`src/rtl/bp_pkg.sv`:
```
// Shared encodings and PC slicing helpers for the branch predictor.
// Counter states follow the classic 2-bit scheme; MSB set means "predict taken".
package bp_pkg;

    localparam logic [1:0] SNT = 2'b00;
    localparam logic [1:0] WNT = 2'b01;
    localparam logic [1:0] WT  = 2'b10;
    localparam logic [1:0] ST  = 2'b11;

    localparam logic [1:0] CNT_RST = WNT;

    // Word-aligned index: pc[idx_bits+1:2]; callers truncate to their index width.
    function automatic logic [31:0] bp_idx(input logic [63:0] pc, input int idx_bits);
        return 32'((pc >> 2) & ((64'd1 << idx_bits) - 64'd1));
    endfunction

    function automatic logic [31:0] bp_tag(input logic [63:0] pc, input int idx_bits,
                                           input int tag_bits);
        return 32'((pc >> (idx_bits + 2)) & ((64'd1 << tag_bits) - 64'd1));
    endfunction

endpackage

```
`src/rtl/bp_sat_counter.sv`:
```
// 2-bit saturating counter next-state function; alloc forces a fresh entry to WT.
module bp_sat_counter
    import bp_pkg::*;
(
    input  logic [1:0] cur,
    input  logic       taken,
    input  logic       alloc,
    output logic [1:0] nxt
);

    always_comb begin
        nxt = cur;
        if (alloc) begin
            nxt = WT;
        end else if (taken) begin
            if (cur != ST) nxt = cur + 2'd1;
        end else begin
            if (cur != SNT) nxt = cur - 2'd1;
        end
    end

endmodule

```
`src/rtl/branch_predictor.sv`:
```
// Direct-mapped BHT + tagged BTB predictor; lookup is combinational, training at posedge.
// Define BP_STATS_EN to add saturating update/mispredict statistics outputs.
module branch_predictor
    import bp_pkg::*;
#(
    parameter int XLEN     = 32,
    parameter int IDX_BITS = 6,
    parameter int TAG_BITS = 8
) (
    input  logic            clk,
    input  logic            rst,
    input  logic [XLEN-1:0] if_pc,
    output logic            pred_taken,
    output logic [XLEN-1:0] pred_target,
    input  logic            upd_valid,
    input  logic [XLEN-1:0] upd_pc,
    input  logic            upd_taken,
    input  logic [XLEN-1:0] upd_target,
    input  logic            upd_pred_taken,
    output logic            upd_mispredict
`ifdef BP_STATS_EN
    ,
    output logic [31:0]     stat_updates,
    output logic [31:0]     stat_mispredicts
`endif
);

    localparam int N = 1 << IDX_BITS;

    logic [1:0]          cnt_q [N];
    logic [1:0]          cnt_d [N];
    logic [N-1:0]        vld_q, vld_d;
    logic [TAG_BITS-1:0] tag_q [N];
    logic [TAG_BITS-1:0] tag_d [N];
    logic [XLEN-1:0]     tgt_q [N];
    logic [XLEN-1:0]     tgt_d [N];
    logic                mis_q, mis_d;

    logic [IDX_BITS-1:0] li, ui;
    logic [TAG_BITS-1:0] lt, ut;
    logic                lk_hit, upd_hit;
    logic [1:0]          cnt_nxt;

    assign li = IDX_BITS'(bp_idx(64'(if_pc), IDX_BITS));
    assign lt = TAG_BITS'(bp_tag(64'(if_pc), IDX_BITS, TAG_BITS));
    assign ui = IDX_BITS'(bp_idx(64'(upd_pc), IDX_BITS));
    assign ut = TAG_BITS'(bp_tag(64'(upd_pc), IDX_BITS, TAG_BITS));

    // Lookup reads only registered state, so a same-cycle update is not visible here.
    assign lk_hit      = vld_q[li] && (tag_q[li] == lt);
    assign pred_taken  = lk_hit && cnt_q[li][1];
    assign pred_target = pred_taken ? tgt_q[li] : if_pc + XLEN'(4);

    assign upd_hit = vld_q[ui] && (tag_q[ui] == ut);

    bp_sat_counter u_ctr (
        .cur  (cnt_q[ui]),
        .taken(upd_taken),
        .alloc(upd_taken && !upd_hit),
        .nxt  (cnt_nxt)
    );

    always_comb begin
        cnt_d = cnt_q;
        vld_d = vld_q;
        tag_d = tag_q;
        tgt_d = tgt_q;
        mis_d = upd_valid && (upd_taken != upd_pred_taken);
        if (upd_valid) begin
            if (upd_taken) begin
                cnt_d[ui] = cnt_nxt;
                vld_d[ui] = 1'b1;
                tag_d[ui] = ut;
                tgt_d[ui] = upd_target;
            end else if (upd_hit) begin
                cnt_d[ui] = cnt_nxt;
            end
        end
    end

    always_ff @(posedge clk) begin
        if (rst) begin
            for (int i = 0; i < N; i++) cnt_q[i] <= CNT_RST;
            vld_q <= '0;
            mis_q <= 1'b0;
        end else begin
            cnt_q <= cnt_d;
            vld_q <= vld_d;
            mis_q <= mis_d;
        end
    end

    // Tags and targets are qualified by the valid bits, so they need no reset.
    always_ff @(posedge clk) begin
        tag_q <= tag_d;
        tgt_q <= tgt_d;
    end

    assign upd_mispredict = mis_q;

`ifdef BP_STATS_EN
    logic [31:0] su_q, su_d, sm_q, sm_d;

    always_comb begin
        su_d = su_q;
        sm_d = sm_q;
        if (upd_valid && su_q != '1) su_d = su_q + 32'd1;
        if (mis_d && sm_q != '1)     sm_d = sm_q + 32'd1;
    end

    always_ff @(posedge clk) begin
        if (rst) begin
            su_q <= '0;
            sm_q <= '0;
        end else begin
            su_q <= su_d;
            sm_q <= sm_d;
        end
    end

    assign stat_updates     = su_q;
    assign stat_mispredicts = sm_q;
`endif

endmodule

```
`config.mk`:
```
export PLATFORM = ihp-sg13g2
export DESIGN_NAME = branch_predictor
export DESIGN_NICKNAME = d
export VERILOG_FILES = /design/src/rtl/bp_pkg.sv /design/src/rtl/bp_sat_counter.sv /design/src/rtl/branch_predictor.sv
export SDC_FILE = /design/constraint.sdc
export NUM_CORES = 2
export LEC_CHECK = 0
export BUFFER_PORTS_ARGS = -buffer_cell sg13g2_buf_1
export CORE_ASPECT_RATIO = 0.5
export CORE_MARGIN = 24
export CORE_UTILIZATION = 40
export CTS_BUF_LIST = sg13g2_buf_4
export DETAILED_ROUTE_END_ITERATION = 16
export GPL_TIMING_DRIVEN = 1
export PLACE_DENSITY = 0.59
export SLEW_MARGIN = 20
export SYNTH_ARGS = -nofsm -noshare
export SYNTH_HDL_FRONTEND = slang
export SYNTH_SLANG_ARGS = --single-unit
```
`constraint.sdc`:
```
create_clock -name clk -period 4.19 [get_ports clk]
set_input_delay 0.2095 -clock clk [delete_from_list [all_inputs] [get_ports clk]]
set_output_delay 0.2095 -clock clk [all_outputs]
set_load 0.01 [all_outputs]
```
==> flow_summary.toml <==
[layout]
fin_cells = 13100
syn2layout_area_growth_pct = 14.3
fin_util_pct = 45.9
drive_gt1_share_pct = 7.62
final_area_sq_um = 277000
nNetsFinal = 12900
multi_input_area_sq_um = 97000
layout.area.seq_sq_um = 135000
nFillCells = 33500

[die]
row_count = 145
core_area_sq_um = 604000
start_util_pct = 40.2
fp.dieH_um = 599
die_x_um = 1150
die-area_sq_um = 688000
pin_count = 135
taps = 0

[timing]
worst_hold_slack_ns = 0.210
worst_pin_slew_ns = 1.46
rsz0062_at_grt = "false"
finalSetupViolations = 0
period_needed_ns = 3.73
fmax_mhz = 268
final_min_period_over_clock_period_pct = 89.1
setup_ws_ns = 0.458
drv_fanout = 3
relSlewSlack_pct = 41.8
final_max_slew_viol_count = 0
hold_violations = 0
finClkSkew_ns = 0.0564
setup_tns_ns = 0

[yosys]
ys_seq_elements = 2753
yosysWarnings = 1
syn_avg_cell_area_sq_um = 27.4
ys_seq_area_share_pct = 55.6
syn_inst = 8857
netlist-cell-type-count = 35
ys.flop_type = "dfrbpq_1"
syn_area_sq_um = 243000

[global_routing]
grt_pass1_vias = 88400
grt_overflow = 0
grt_pass1_wl_um = 839000
grt_max_degree = 9
antenna_found_initial = 21
grt_use_total_pct = 11.0

[route]
metal3_length_um = 308000
drt_iter0_markers = 4329
route.metal4.wl_um = 16300
drc_errors = 0
wire_per_inst_um = 46.8
firstDrtPassIters = 5
wl_um = 612000
dr_total_vias = 82400
ant_nets = 0
vias_per_cell = 6.30
wl_metal2_um = 286000

[power_and_ir_drop]
cellPowerDensity_nw_per_um2 = 198
p_total_mw = 54.9
ir_worst_vdd_uv = 3460
p_leak_nw = 21900

[place]
pre_cts_ws_ns = 0.144
dp.cells = 12200
dp_hpwl_um = 459000
gp_congestion = 0.487
place_area_sq_um = 267000
port_buffers = 116

[worst_setup_path]
arrival_ns = 3.52
crit_path_end_kind = "primary output"
required_ns = 3.98
start_kind = "input port"
criticalPathCategory = "in2out"
crit_path_max_fanout = 8

[clock_network]
cts_resized = 0
ctsLongestPathBuffers = 4
cts_tree = "done"
postCtsSetupRepairBufs = 0
clock_latency_ns = 0.82
cts.sink_count = 2753
clkSlewWorstSetupHoldPaths_ns = 0.05
h-tree-depth = 6
root_buffer = "buf_4"
cts_buffers = 521

[min_path]
holdCritPathClass = "in2reg"

[run_status]
status = "finished with violations"
violations = "max-fanout violations"

[run]
maxCapViolations = 0
[sequential cells by signal (all words and copies together), names as in the netlist]
name            count
upd_mispredict      1
tag_q             512
cnt_q             128
tgt_q            2048
vld_q              64
[cells in the final DEF, fill, tap and decap left out, drive strengths merged, types with 21 or more instances in the layout]
cell type,n
a22oi,130
mux2,2835
dlygate4sd3,75
nor2,97
xor2,21
antennanp,21
nand2b,37
a21o,29
mux4,899
dfrbpq,2753
and2,41
a221oi,43
o21ai,168
inv,416
buf,2166
nand4,94
xnor2,23
nand3,72
nand2,104
nor2b,86
tiehi,2753
a21oi,88
or2,70
[routing by layer]
metal	part of all wire, %	up-vias	GRT usage [%]
Metal3	50	1670	20.4
Metal1	-	41300	-
Metal5	0.28	-	0.0783
Metal2	47	39300	23.4
Metal4	2.7	92	0.224
[area by class of cell]
cell class | instances | area share (%)
repair buffers | 1720 | 5.48
multi-input cells | 4891 | 35.0
inverters | 130 | 0.256
clock buffers | 521 | 2.73
flip-flops and latches | 2753 | 48.7
diodes | 21 | 0.0412
tie cells | 2753 | 7.21
clock inverters | 286 | 0.609
[synthesized netlist by cell type (11+ instances only)]
| cell type | number | area share [%] |
|---|---|---|
| nor2_1 | 95 | 0.28 |
| or2_1 | 70 | 0.26 |
| nand3_1 | 72 | 0.27 |
| a221oi_1 | 43 | 0.26 |
| buf_1 | 717 | 2.1 |
| buf_4 | 77 | 0.46 |
| nand2b_1 | 37 | 0.14 |
| xor2_1 | 21 | 0.13 |
| xnor2_1 | 23 | 0.14 |
| mux2_1 | 2835 | 21 |
| buf_2 | 233 | 0.87 |
| a21o_1 | 29 | 0.15 |
| and2_1 | 41 | 0.15 |
| nand4_1 | 94 | 0.42 |
| nand3b_1 | 18 | 0.094 |
| mux4_1 | 899 | 14 |
| buf_8 | 46 | 0.45 |
| dfrbpq_1 | 2753 | 56 |
| nor3_1 | 11 | 0.041 |
| o21ai_1 | 168 | 0.63 |
| inv_1 | 129 | 0.29 |
| nand2_1 | 104 | 0.31 |
| a22oi_1 | 130 | 0.58 |
| nor2b_1 | 86 | 0.32 |
| a21oi_1 | 87 | 0.33 |
[critical path: stages]
cell      delay (ns)
buf_1           0.40
buf_8           0.23
buf_4           0.16
buf_2           0.14
buf_1           0.15
buf_1           0.18
nand3_1         0.11
o21ai_1         0.06
mux4_1          0.19
mux4_1          0.26
a221oi_1        0.21
nor4_1          0.21
buf_1           0.26
buf_4           0.25
buf_2           0.19
mux2_1          0.19
buf_1           0.09
[final timing paths]
kind,start,to,slack [ns],cells past startpoint
worst max register to register,tag_q[471],cnt_q[118],1.30,14
worst min-delay path,upd_target[9],tgt_q[265],0.21,3
worst min register to register,vld_q[16],vld_q[16],0.31,2
worst max-delay path,if_pc[3],pred_target[22],0.46,17
[report_power, final]
group	switching, mW	internal [mW]
combinational	1.95	2.55
sequential	0.770	38.0
clock	6.78	4.81
[kinds of logic after synthesis]
group	Yosys count	share of synthesized area, %
mux	3734	35.3
flops	2753	55.6
buf+inv	1212	4.39
simple gates	655	2.45
compound gates	458	1.95
xor+xnor	44	0.263
other cells	1	0.00299
[repair_timing]
action,in CTS,in global routing
setup endpoints to repair,0,0
hold buffers,66,9
hold endpoints to repair,1304,24
Power figures use the tool's default switching activity.
